<file path="src/rtl/uarch_pkg.sv">
// Shared micro-architecture types and sizing for the execute stage.
// writeback_packet_t is the common CDB writeback format.
package uarch_pkg;

    typedef struct packed {
        logic        is_valid;
        logic [7:0]  tag;
        logic [31:0] data;
    } writeback_packet_t;

    localparam int unsigned MEM_RESP_DEPTH    = 4;
    localparam int unsigned MEM_NUM_SRC       = 2;
    localparam int unsigned MEM_ISSUE_RESERVE = 2;
    localparam int unsigned MEM_IDX_W         = $clog2(MEM_RESP_DEPTH);
    localparam int unsigned MEM_CNT_W         = $clog2(MEM_RESP_DEPTH + 1);

endpackage

</file>
<file path="src/rtl/mem_resp_alloc.sv">
// Priority slot allocation for the memory-response queue.
// Lower source index wins; offsets place accepted packets in source order.
module mem_resp_alloc #(
    parameter int unsigned NUM_SRC = 2,
    parameter int unsigned DEPTH   = 4
) (
    input  logic [$clog2(DEPTH+1)-1:0]               free,
    input  logic [NUM_SRC-1:0]                       valids,
    output logic [NUM_SRC-1:0]                       rdys,
    output logic [NUM_SRC-1:0]                       acc,
    output logic [NUM_SRC-1:0][$clog2(DEPTH)-1:0]    offsets,
    output logic [$clog2(DEPTH+1)-1:0]               num_acc
);
    localparam int unsigned IW = $clog2(DEPTH);
    localparam int unsigned CW = $clog2(DEPTH + 1);

    logic [CW-1:0] seen;

    always_comb begin
        seen    = '0;
        num_acc = '0;
        rdys    = '0;
        acc     = '0;
        offsets = '0;
        // seen counts valid lower-index sources; a source is ready only if
        // free slots remain after all of them are served
        for (int unsigned i = 0; i < NUM_SRC; i++) begin
            rdys[i]    = free > seen;
            acc[i]     = valids[i] & rdys[i];
            offsets[i] = seen[IW-1:0];
            seen       = seen + CW'(valids[i]);
            num_acc    = num_acc + CW'(acc[i]);
        end
    end

endmodule

</file>
<file path="src/rtl/mem_resp_queue.sv">
// In-order FIFO merging NUM_SRC memory-response channels into the MEM
// functional-unit result presented to the CDB.
module mem_resp_queue
    import uarch_pkg::*;
#(
    parameter int unsigned NUM_SRC       = MEM_NUM_SRC,
    parameter int unsigned DEPTH         = MEM_RESP_DEPTH,
    parameter int unsigned ISSUE_RESERVE = MEM_ISSUE_RESERVE
) (
    input  logic                         clk,
    input  logic                         rst,
    input  logic                         flush,
    input  writeback_packet_t            src_pkts [NUM_SRC],
    output logic [NUM_SRC-1:0]           src_rdys,
    output writeback_packet_t            fu_result,
    input  logic                         fu_cdb_gnt,
    output logic                         fu_rdy,
    output logic [$clog2(DEPTH+1)-1:0]   occupancy
);
    localparam int unsigned IW = $clog2(DEPTH);
    localparam int unsigned CW = $clog2(DEPTH + 1);
    localparam int unsigned SW = CW + 1;

    writeback_packet_t          storage [DEPTH];
    logic [IW-1:0]              head;
    logic [IW-1:0]              tail;
    logic [CW-1:0]              count;
    logic [CW-1:0]              free;
    logic [CW-1:0]              num_acc;
    logic [NUM_SRC-1:0]         valids;
    logic [NUM_SRC-1:0]         acc;
    logic [NUM_SRC-1:0][IW-1:0] offsets;
    logic [IW-1:0]              wr_idx [NUM_SRC];
    logic                       pop;
    logic                       clear;

    // Modulo-DEPTH add without requiring a power-of-two depth
    function automatic logic [IW-1:0] wrap_add(input logic [IW-1:0] base, input logic [CW-1:0] inc);
        logic [SW-1:0] s;
        s = SW'(base) + SW'(inc);
        if (s >= SW'(DEPTH))
            s = s - SW'(DEPTH);
        return s[IW-1:0];
    endfunction

    assign clear = rst | flush;

    always_comb begin
        fu_result = '0;
        if (count != '0) begin
            fu_result          = storage[head];
            fu_result.is_valid = 1'b1;
        end
    end

    assign pop       = fu_result.is_valid & fu_cdb_gnt;
    assign free      = CW'(DEPTH) - count + CW'(pop);
    assign fu_rdy    = (CW'(DEPTH) - count) >= CW'(ISSUE_RESERVE);
    assign occupancy = count;

    always_comb begin
        for (int unsigned i = 0; i < NUM_SRC; i++) begin
            valids[i] = src_pkts[i].is_valid;
            wr_idx[i] = wrap_add(tail, CW'(offsets[i]));
        end
    end

    mem_resp_alloc #(
        .NUM_SRC (NUM_SRC),
        .DEPTH   (DEPTH)
    ) u_alloc (
        .free    (free),
        .valids  (valids),
        .rdys    (src_rdys),
        .acc     (acc),
        .offsets (offsets),
        .num_acc (num_acc)
    );

    always_ff @(posedge clk) begin
        if (clear) begin
            head  <= '0;
            tail  <= '0;
            count <= '0;
        end else begin
            if (pop)
                head <= wrap_add(head, CW'(1));
            tail  <= wrap_add(tail, num_acc);
            count <= count + num_acc - CW'(pop);
            assert (int'(count) + int'(num_acc) <= int'(DEPTH) + int'(pop));
            assert (!(pop && count == '0));
        end
    end

    always_ff @(posedge clk) begin
        if (!clear) begin
            for (int unsigned i = 0; i < NUM_SRC; i++) begin
                if (acc[i])
                    storage[wr_idx[i]] <= src_pkts[i];
            end
        end
    end

endmodule

</file>
<file path="config.mk">
export PLATFORM = asap7
export DESIGN_NAME = mem_resp_queue
export DESIGN_NICKNAME = d
export VERILOG_FILES = /design/src/rtl/uarch_pkg.sv /design/src/rtl/mem_resp_alloc.sv /design/src/rtl/mem_resp_queue.sv
export SDC_FILE = /design/constraint.sdc
export NUM_CORES = 1
export LEC_CHECK = 0
export BUFFER_PORTS_ARGS = -buffer_cell BUFx2_ASAP7_75t_R
export CAP_MARGIN = 20
export CORE_MARGIN = 1
export CORE_UTILIZATION = 32
export CORNER = TC
export CTS_CLUSTER_DIAMETER = 50
export CTS_CLUSTER_SIZE = 28
export DETAILED_ROUTE_END_ITERATION = 16
export HOLD_SLACK_MARGIN = 10.0
export PLACE_DENSITY = 0.48
export SYNTH_ARGS = -nofsm -noshare
export SYNTH_HDL_FRONTEND = slang
export SYNTH_SLANG_ARGS = --single-unit
</file>
<file path="constraint.sdc">
# times in ps, capacitances in fF
create_clock -name clk -period 917 [get_ports clk]
set_input_delay 45.85 -clock clk [delete_from_list [all_inputs] [get_ports clk]]
set_output_delay 45.85 -clock clk [all_outputs]
set_load 3 [all_outputs]
</file>
; ---- Yosys cells after proc, flatten, opt, wreduce, memory -nomap -nowiden
; Memories as Yosys holds them, arrays and structs flattened. A register that Yosys moved wholly into a read port is not among the register bits.
; Cells that the tools add are included.
[totals]
ff_bits = 7
mem_bits_rw = 164
input_bits = 86
mem_count = 1
[op_classes]
n_addsub = 12
n_lt_le_gt_ge = 7
mux = 13
bitwise_logic = 4
n_reduce_logical = 1
[memory_table]
columns = memory, depth, word_bits, rd, rd_ports_with_merged_regs, write_ports, line_no
row1 = storage, 4, 41, 1, 1, 2, mem_resp_queue.sv:24  ; writeback_packet_t storage [DEPTH];
[op_table]
columns = op, count
row1 = 41-bit two-way mux, 1
row2 = 2-bit two-way mux, 6
row3 = "3-bit >= comparator, second input constant", 3
row4 = "2-bit by 1-bit subtractor with 2-bit output, second input constant", 4
row5 = 1-bit two-way mux, 6
row6 = 2-bit by 1-bit adder with 3-bit output, 1
row7 = "2-bit by 1-bit adder with 3-bit output, second input constant", 1
row8 = 2-bit by 2-bit adder with 3-bit output, 1
row9 = 3-bit by 1-bit adder with 3-bit output, 1
row10 = 3-bit adder, 1
row11 = 1-bit AND, 3
row12 = "2-bit by 3-bit >= comparator with 1-bit output, second input constant", 1
row13 = "3-bit by 2-bit >= comparator with 1-bit output, second input constant", 1
row14 = 3-bit by 1-bit greater-than comparator with 1-bit output, 1
row15 = "3-bit by 1-bit greater-than comparator with 1-bit output, second input constant", 1
row16 = 3-bit nonzero test, 1
row17 = 3-bit by 1-bit subtractor with 3-bit output, 1
row18 = "3-bit subtractor, first input constant", 1
row19 = 1-bit by 1-bit adder with 2-bit output, 1
row20 = 1-bit bitwise OR, 1

; ---- Logic depth before layout (Yosys ltp)
; Gate-level depths: netlist of run 1.
[depth]
ltp_word = 10
depth_mapped = 11
depth_no_buf = 9

; ---- Modules after synthesis
; From an unflattened synthesis of run 1, not the netlist that was laid out.
[hier_totals]
cells_unflattened = 1128
hier_area_um2 = 144.429
[modules_own_cells]
columns = mod, n_inst, cells_each, area_each_um2, seq_area_each_um2
row1 = mem_resp_queue, 1, 1112, 143.103, 49.280
row2 = mem_resp_alloc, 1, 16, 1.327, 0.000

; ---- Worst setup path after synthesis of run 1
; No wires, ideal clock.
[synth_path]
path_type = reg-to-reg
startpoint = register count[1] (netlist: occupancy[1])
endpoint = register count[2] (netlist: occupancy[2])
setup_time_ps = 17.9
t_arrival_ps = 327.2
path_slack_ps = 571.9
path_stages_with_launch = 11
path_cell_list = DFFHQNx1 > BUFx3 > OR3x1 > AO32x1 > BUFx2 > OR3x1 > AOI21x1 > FAx1 > XNOR2x2 > AND3x1 > OA21x2
[synth_via]
elab_chain_cells = 9
[synth_rtl]
columns = item, line_no
row1 = from (decl), mem_resp_queue.sv:27  ; logic [CW-1:0] count;
row2 = from (signal assigned), mem_resp_queue.sv:89  ; count <= count + num_acc - CW'(pop);
row3 = "parallel branches: the longest is 8 deep, another holds 3-bit subtractor", --
row4 = 3-bit by 1-bit subtractor with 3-bit output (*), mem_resp_queue.sv:89
; Mark *: on every way between the ends.
; A chain may end at the register's enable or synchronous reset.

==> impl_metrics.json, run 1 <==
{
  "status": "completed",
  "async_reset_ff_share_pct": 0,
  "grt_pass1_vias": 9826,
  "ys_seq_elements": 169,
  "via_per_inst": 7.63,
  "yosysSeqAreaShare_pct": 37.9,
  "antenna_cells": 0,
  "area_growth_pct": 19.7,
  "finalMaxSlewViolations": 0,
  "clk_latency_ps": 86,
  "cts_resized": 0,
  "route.detailed.drc": 0,
  "synth.top_cell.area_share_pct": 37.9,
  "rsz0062_at_grt": "false",
  "cts_inserted_buffers": 17,
  "die-area_um2": 491,
  "via_count": 10900,
  "synth_cell_types": 35,
  "dp_hpwl_um": 2140,
  "post-route-period-util_pct": 57.7,
  "placed_cells": 1229,
  "ys_top_cells_by_area": "DFFHQNx1 38%, AO221x1 9.0%, AO32x1 7.3%",
  "cp_num_buf_inv": 2,
  "fin_worst_skew_ps": 5.24,
  "io_pins": 133,
  "maxCapViolations": 0,
  "synth_cells": 1029,
  "syn-num-nets": 1116,
  "worstPathArrival_ps": 609,
  "use_m4_pct": 2.47,
  "grt_overflow": 0,
  "final_antenna_net_count": 0,
  "final_cells": 1427,
  "die_h_um": 22.2,
  "hold_violations": 0,
  "path_delay_family": "compound AO/OA/AOI/OAI gates",
  "grt-busiest-layer": "M2",
  "hp-class": "in2reg",
  "gp_congestion": 0.537,
  "wl_per_cell_um": 2.64,
  "critPathRequiredTime_ps": 998,
  "path_cells": "XNOR2x1 > OA31x2 > AND4x2 > AOI21x1 > BUFx3 > AO221x1 > BUFx2",
  "grt_max_degree": 121,
  "first_iter_violations": 416,
  "yosysWarnings": 1,
  "tns_ps": 0,
  "tightestPinTransition_ps": 280,
  "final_core_util_pct": 38.8,
  "m3_usage_pct": 18.6,
  "core_area_um2": 401,
  "cp-end-kind": "register",
  "fin_nets": 1353,
  "drive_gt1_share_pct": 51.1,
  "setup_viol": 0,
  "nFillCells": 2076,
  "grt_pass1_wl_um": 5540,
  "crit_type": "reg2reg",
  "clk_pin_slew_ps": 18,
  "yosys.area.top_type": "DFFHQNx1",
  "cts_sinks": 169,
  "synth_flop_cell": "DFFHQNx1",
  "cts.htree.levels": 4,
  "rows": 74,
  "max-slew-margin-rel_pct": 12.6,
  "dr.pass1.iters": 5,
  "m2_usage_pct": 22.1,
  "syn_area_um2": 130,
  "cts.path.max_buffers": 2,
  "die_w_um": 22.2,
  "post-route-min-period_ps": 529,
  "wirelength_um": 3770,
  "io_buffers": 132,
  "grt_use_total_pct": 9.21,
  "power_mw": 0.853,
  "avgSynthCellArea_um2": 0.126,
  "layout_common_cells": "299 x BUFx2, 168 x INVx1, 168 x DFFHQNx1",
  "vdd_ir_drop_max_mv": 1.78,
  "start_kind": "register",
  "p_leak_nw": 142,
  "fmax_mhz": 1890,
  "powerDensity_mw_per_mm2": 5480,
  "cts_setup_buffers": 0,
  "cts_tree": "done",
  "cts_root_buffer": "BUFx4",
  "slowest_stage": "AND4x2",
  "cpPeakStageDelay_ps": 110,
  "path_max_fanout": 41,
  "final_common_cell": "BUFx2",
  "start_util_pct": 32.4
}
metal layers:
metal,share of wire (%),vias up,wire length [um]
M7,0,-,0
M6,0,0,0
M5,2.0,0,74
M4,8.7,88,329
M3,47,641,1780
M2,42,6027,1580
M1,-,4130,-
synth_stat cells, types with 3 or more instances:
cell / n
DFFHQNx1: 169
INVx1: 168
AND2x2: 87
AO32x1: 81
NAND2x1: 81
OA211x2: 81
AO21x2: 80
AO221x1: 80
BUFx2: 66
OA21x2: 42
BUFx3: 17
AND3x1: 13
BUFx6f: 11
AOI21x1: 10
OR3x1: 7
NOR2x1: 4
OAI21x1: 4
XNOR2x2: 4
AND4x1: 3
AO21x1: 3
AO31x2: 3
registers in the layout (all words and copies together), names as in the netlist, named ones only:
register / count
tail: 2
head: 2
storage: 160
occupancy: 3
cell type report:
type | instances | area (um^2) | area share, %
multi-input combinational | 594 | 65.1 | 41.8
sequential | 169 | 49.3 | 31.7
timing repair buffer | 313 | 23.1 | 14.8
inverter | 171 | 7.57 | 4.86
clock buffer | 28 | 5.83 | 3.75
tap | 148 | 4.32 | 2.77
clock inverter | 4 | 0.379 | 0.244
timing repair:
action,4_1_cts,5_1_grt
setup endpoints to repair,0,0
hold buffers,166,0
hold endpoints to repair,162,0
logic make-up (layout without fill, tap and decap cells):
family,Yosys count,count (layout),synth area share (%)
DFF,169,169,37.9
adders and majority gates,2,2,0.258
buffers and inverters,266,516,12.0
AOI/OAI and AO/OA,387,387,35.6
and+or+nand+nor,199,199,13.5
xor gates and xnor gates,6,6,0.751
stage by stage:
stage	setup WS (ps)	cell area, um^2	hold slack (ps)
global route	373	156	12.7
floorplan	572	130	58.1
CTS	391	156	15.0
detailed placement	415	137	67.7
global placement	419	137	67.5
finish	388	156	19.0
tightest hold or removal path, stage by stage:
cell and delay [ps]:
BUFx2 15, BUFx2 20, AO32x1 20, AO21x2 20
path summary, 6_finish.rpt:
check                               start                      end  slack, ps  cells after the start
setup / recovery  occupancy[0]$_SDFF_PP0_  storage[1][7]$_DFFE_PP_        388                      7
hold / removal               src_pkts[47]  storage[2][6]$_DFFE_PP_         19                      4
setup reg to reg  occupancy[0]$_SDFF_PP0_  storage[1][7]$_DFFE_PP_        388                      7
hold reg to reg   storage[2][6]$_DFFE_PP_  storage[2][6]$_DFFE_PP_         68                      2
report_power, final:
part           internal (mW)  switching (mW)
Sequential             0.341          0.0350
Combinational          0.143           0.112
Clock                  0.134          0.0887
(Power assumes the default switching activity.)
==> run 2: changes to the inputs <==
--- a/config.mk
+++ b/config.mk
@@ -14,7 +14,7 @@
 export CTS_CLUSTER_SIZE = 28
 export DETAILED_ROUTE_END_ITERATION = 16
 export HOLD_SLACK_MARGIN = 10.0
-export PLACE_DENSITY = 0.48
+export PLACE_DENSITY = 0.5
 export SYNTH_ARGS = -nofsm -noshare
 export SYNTH_HDL_FRONTEND = slang
 export SYNTH_SLANG_ARGS = --single-unit
==> constraint.sdc (replaced) <==
# times in ps, capacitances in fF
create_clock -name clk -period 480 [get_ports clk]
set_input_delay 24 -clock clk [delete_from_list [all_inputs] [get_ports clk]]
set_output_delay 24 -clock clk [all_outputs]
set_load 3 [all_outputs]
==> run 2 against run 1 <==
  * Clock-buffer cell count unchanged
  * Sequential power is 91% higher
  * Largest power group unchanged
  * Worst setup slack worse by 320 ps
  * Clock power grew 110%
  * Power increased by 100%
  * Global-route usage down 0.32 points
  * Final cell count up 8.0%
  * First-iteration DRC count decreased by 9.9%
  * Critical path type unchanged
  * Critical path depth stayed put
==> impl_metrics.json, run 2 (synthesis gave the netlist of run 1 again) <==
{
  "core_area_um2": 401,
  "io_pins": 133,
  "cts.path.max_buffers": 2,
  "p_leak_nw": 154,
  "tightestPinTransition_ps": 168,
  "pre_cts_slack_ps": 84.2,
  "io_buffers": 132,
  "final_cells": 1541,
  "max-slew-margin-rel_pct": 47.6,
  "largest_reg_flops": 160,
  "start_util_pct": 32.4,
  "cts_setup_buffers": 0,
  "antenna_cells": 0,
  "drive_gt1_share_pct": 55.1,
  "die-area_um2": 491,
  "final_common_cell": "BUFx2",
  "placed_cells": 1237,
  "rows": 74,
  "start_kind": "register",
  "cts_inserted_buffers": 17,
  "setup_viol": 0,
  "wl_m2_um": 1470,
  "dr.pass1.iters": 6,
  "finalMaxSlewViolations": 0,
  "route.detailed.drc": 0,
  "via_per_inst": 7.26,
  "maxCapViolations": 0,
  "path_max_fanout": 26,
  "layout_common_cells": "405 x BUFx2, 168 x INVx1, 168 x DFFHQNx1",
  "cp-end-kind": "register",
  "worstPathArrival_ps": 480,
  "via_count": 11200,
  "setup_ws_ps": 72.1,
  "first_iter_violations": 375,
  "die_h_um": 22.2,
  "grt_pass1_vias": 10200,
  "grt_overflow": 0,
  "vdd_ir_drop_max_mv": 2.92,
  "dr_wl_m3_um": 1740,
  "critPathRequiredTime_ps": 552,
  "fin_worst_skew_ps": 5.74,
  "cts_sinks": 169,
  "grt_use_total_pct": 8.90,
  "gp_congestion": 0.535,
  "dp_hpwl_um": 2160,
  "clk_latency_ps": 86,
  "hold_slack_ps": 12.7,
  "cts_tree": "done",
  "post-route-min-period_ps": 408,
  "wl_per_cell_um": 2.36,
  "rsz0062_at_grt": "false",
  "fmax_mhz": 2450,
  "grt_max_degree": 75,
  "hold_violations": 0,
  "crit_type": "reg2reg",
  "cts_root_buffer": "BUFx4",
  "powerDensity_mw_per_mm2": 10300,
  "final_antenna_net_count": 0,
  "grt_pass1_wl_um": 5440,
  "wl_m4_um": 332,
  "area_growth_pct": 26.9,
  "status": "completed",
  "cts.htree.levels": 4,
  "tns_ps": 0,
  "clk_pin_slew_ps": 18,
  "power_mw": 1.70,
  "post-route-period-util_pct": 85.0,
  "hp-class": "in2reg",
  "wirelength_um": 3640,
  "fin_nets": 1468,
  "die_w_um": 22.2
}
[run 2: worst paths after layout]
check | start | end | slack, ps | cells past startpoint
worst max-delay path | occupancy[0]$_SDFF_PP0_ | storage[1][6]$_DFFE_PP_ | 72 | 7
worst min-delay path | src_pkts[60] | storage[3][19]$_DFFE_PP_ | 13 | 5
worst max register to register | occupancy[0]$_SDFF_PP0_ | storage[1][6]$_DFFE_PP_ | 72 | 7
worst min register to register | storage[2][2]$_DFFE_PP_ | storage[2][2]$_DFFE_PP_ | 68 | 2
[run 2: per-layer routing]
layer	global-route usage, %	up-vias	share of wire, %
M7	0	-	0
M6	0	0	0
M5	2.04	0	2.7
M4	2.59	97	9.1
M3	18.0	676	48
M2	20.7	6060	40
M1	-	4360	-
[run 2: area by class of cell]
type / instances / area [um^2]
tap: 148 / 4.32
sequential: 169 / 49.3
fill: 2078 / 236
timing repair buffer: 428 / 31.8
clock buffer: 28 / 6.60
multi-input combinational: 594 / 65.1
inverter: 171 / 7.57
clock inverter: 3 / 0.248
[run 2: worst max-delay path: stages, from the launching register on]
cell      delay (ps)
DFFHQNx1          95
XNOR2x1           38
OA31x2            34
AND4x2            25
AOI21x1           66
BUFx3             67
AO221x1           40
BUFx2             19
[run 2: what timing repair did]
action / 4_1_cts / 5_1_grt
gates resized for setup: 0 / 0
hold buffers: 254 / 19
endpoints found under the hold margin: 169 / 22
[run 2: power breakdown]
| group | internal, mW | switching, mW |
|---|---|---|
| Sequential | 0.652 | 0.0671 |
| Clock | 0.294 | 0.168 |
| Combinational | 0.303 | 0.220 |
[run 2: metrics by stage]
| stage | utilization (%) | cell area (um^2) |
|---|---|---|
| 4_1_cts | 40.8 | 164 |
| 3_3_place_gp | 34.4 | 138 |
| 5_1_grt | 41.1 | 165 |
| 2_1_floorplan | - | 130 |
| 3_5_place_dp | 34.4 | 138 |
| 6_report | 41.1 | 165 |
==> run 3: changes to the inputs <==
==> constraint.sdc (replaced) <==
# times in ps, capacitances in fF
create_clock -name clk -period 370 [get_ports clk]
set_input_delay 18.5 -clock clk [delete_from_list [all_inputs] [get_ports clk]]
set_output_delay 18.5 -clock clk [all_outputs]
set_load 3 [all_outputs]
==> run 3 against run 2 <==
  * Sequential power is 29% higher
  * Combinational power grew 33%
  * Clock skew is 1.2 ps higher
  * Final cell count is 5.7% higher
  * Global-route usage hardly changed
  * Flip-flop and latch count is the same
  * Clock power is 28% higher
  * Critical path type is now reg2out
==> impl_metrics.json, run 3 (synthesis gave the netlist of run 1 again) <==
{
  "max-slew-margin-rel_pct": 65.5,
  "fin_nets": 1555,
  "cpPeakStageDelay_ps": 78,
  "cp-end-kind": "primary output",
  "hp-class": "in2reg",
  "first_iter_violations": 275,
  "clk_pin_slew_ps": 20,
  "area_growth_pct": 32.5,
  "power_mw": 2.21,
  "reg2reg_setup_slack_ps": 19,
  "rsz0062_at_grt": "false",
  "start_kind": "register",
  "hold_slack_ps": 12.0,
  "r2r-start": "occupancy[2]$_SDFF_PP0_",
  "p_leak_nw": 166,
  "core_area_um2": 401,
  "cts_sinks": 169,
  "status": "completed",
  "wirelength_um": 3700,
  "grt_use_total_pct": 8.93,
  "final_area_um2": 172,
  "vdd_ir_drop_max_mv": 5.05,
  "dpl_cell_area_um2": 140,
  "cts_inserted_buffers": 17,
  "clk_latency_ps": 87,
  "dp_hpwl_um": 2200,
  "drive_gt1_share_pct": 57.8,
  "finalMaxSlewViolations": 0,
  "worstPathArrival_ps": 335,
  "layout_common_cells": "473 x BUFx2, 168 x INVx1, 167 x DFFHQNx1",
  "grt_pass1_wl_um": 5510,
  "grt_max_degree": 53,
  "cts_tree": "done",
  "post-route-min-period_ps": 353,
  "grt_overflow": 0,
  "cts.htree.levels": 4,
  "cts_root_buffer": "BUFx4",
  "dr.pass1.iters": 6,
  "wl_m2_um": 1540,
  "final_common_cell": "BUFx2",
  "start_util_pct": 32.4,
  "tightestPinTransition_ps": 111,
  "cp_num_buf_inv": 3,
  "dr_wl_m3_um": 1770,
  "wl_m4_um": 306,
  "holdPathEnd": "storage[3][20]$_DFFE_PP_",
  "route.detailed.drc": 0,
  "io_buffers": 132,
  "die-area_um2": 491,
  "fin_worst_skew_ps": 6.91,
  "min-delay-start": "src_pkts[20]",
  "io_pins": 133,
  "via_count": 11500,
  "final_core_util_pct": 42.9,
  "crit_type": "reg2out",
  "fmax_mhz": 2830,
  "cts.path.max_buffers": 2,
  "post-route-period-util_pct": 95.4,
  "path_common_cell": "BUFx6f",
  "multi_input_area_um2": 65.1,
  "regArea_um2": 49.3,
  "die_w_um": 22.2,
  "timing.rr.end": "storage[0][33]$_DFFE_PP_",
  "largest_reg_flops": 160,
  "via_per_inst": 7.09,
  "setup_viol": 0,
  "path_delay_family": "buffers and inverters",
  "wl_per_cell_um": 2.27,
  "hold_depth": 5,
  "die_h_um": 22.2,
  "gp_congestion": 0.529,
  "path_cells": "BUFx6f > BUFx6f > NAND2x1 > OA211x2 > OA21x2 > BUFx2",
  "powerDensity_mw_per_mm2": 12900,
  "rows": 74,
  "maxCapViolations": 0,
  "path_max_fanout": 32,
  "nFillCells": 2074,
  "final_antenna_net_count": 0,
  "grt_pass1_vias": 10500,
  "antenna_cells": 0,
  "ff2ff_path_depth": 8,
  "slowest_stage": "DFFHQNx3",
  "critPathRequiredTime_ps": 352,
  "hold_violations": 0,
  "tns_ps": 0
}
## run 3: cell count changes in the layout (fill, tap and decap cells not counted), sizes merged
cell     delta
CKINVDC     +1
BUF        +85
INV         +2
## run 3: per-stage QoR
stage,std cells,worst slack [ps]
floorplan,1029,24.9
global placement,1253,29.8
detailed placement,1253,28.0
CTS,1544,1.69
global route,1629,1.38
finish,1629,17.0
## run 3: tightest hold or removal path, delay by kind of cell
family | cells | cell delay, ps
buffers and inverters | 4 | 70
AO/OA/AOI/OAI | 1 | 25
## run 3: cell type report
type / instances / area share (%)
flip-flops and latches: 169 / 28.6
inverters: 171 / 4.39
clock buffers: 26 / 3.57
multi-input cells: 594 / 37.8
well taps: 148 / 2.51
repair buffers: 515 / 22.6
clock inverters: 6 / 0.474
## run 3: repair_timing
action / in CTS / in global routing
setup endpoints to repair: 41 / 39
hold buffers: 258 / 82
endpoints found under the hold margin: 169 / 101
gates cloned: 0 / 0
gates resized for setup: 4 / 2
setup buffers: 1 / 3
## run 3: worst max path at each step
stage | startpoint | to | cells after the start
after floorplan | occupancy[1]$_SDFF_PP0_ | occupancy[2]$_SDFF_PP0_ | 10
after global placement | occupancy[0]$_SDFF_PP0_ | occupancy[2]$_SDFF_PP0_ | 9
after detailed placement | occupancy[0]$_SDFF_PP0_ | occupancy[2]$_SDFF_PP0_ | 9
after CTS | occupancy[0]$_SDFF_PP0_ | fu_result[18] | 5
after global routing | register | fu_result[32] | 6
final | register | fu_result[32] | 6
## run 3: where the power goes
group / internal, mW / total, mW / leakage [nW] / switching [mW]
clock network: 0.363 / 0.590 / 10.2 / 0.227
logic: 0.404 / 0.696 / 117 / 0.292
registers: 0.845 / 0.928 / 38.6 / 0.0826
total: 1.61 / 2.21 / 166 / 0.602
## run 3: routing by layer
| metal | vias to the layer above | track usage [%] | part of all wire [%] |
|---|---|---|---|
| M1 | 4535 | - | - |
| M2 | 6226 | 21.6 | 42 |
| M3 | 682 | 17.8 | 48 |
| M4 | 103 | 2.27 | 8.3 |
| M5 | 2 | 1.81 | 2.5 |
| M6 | 0 | 0 | 0 |
| M7 | - | 0 | 0 |
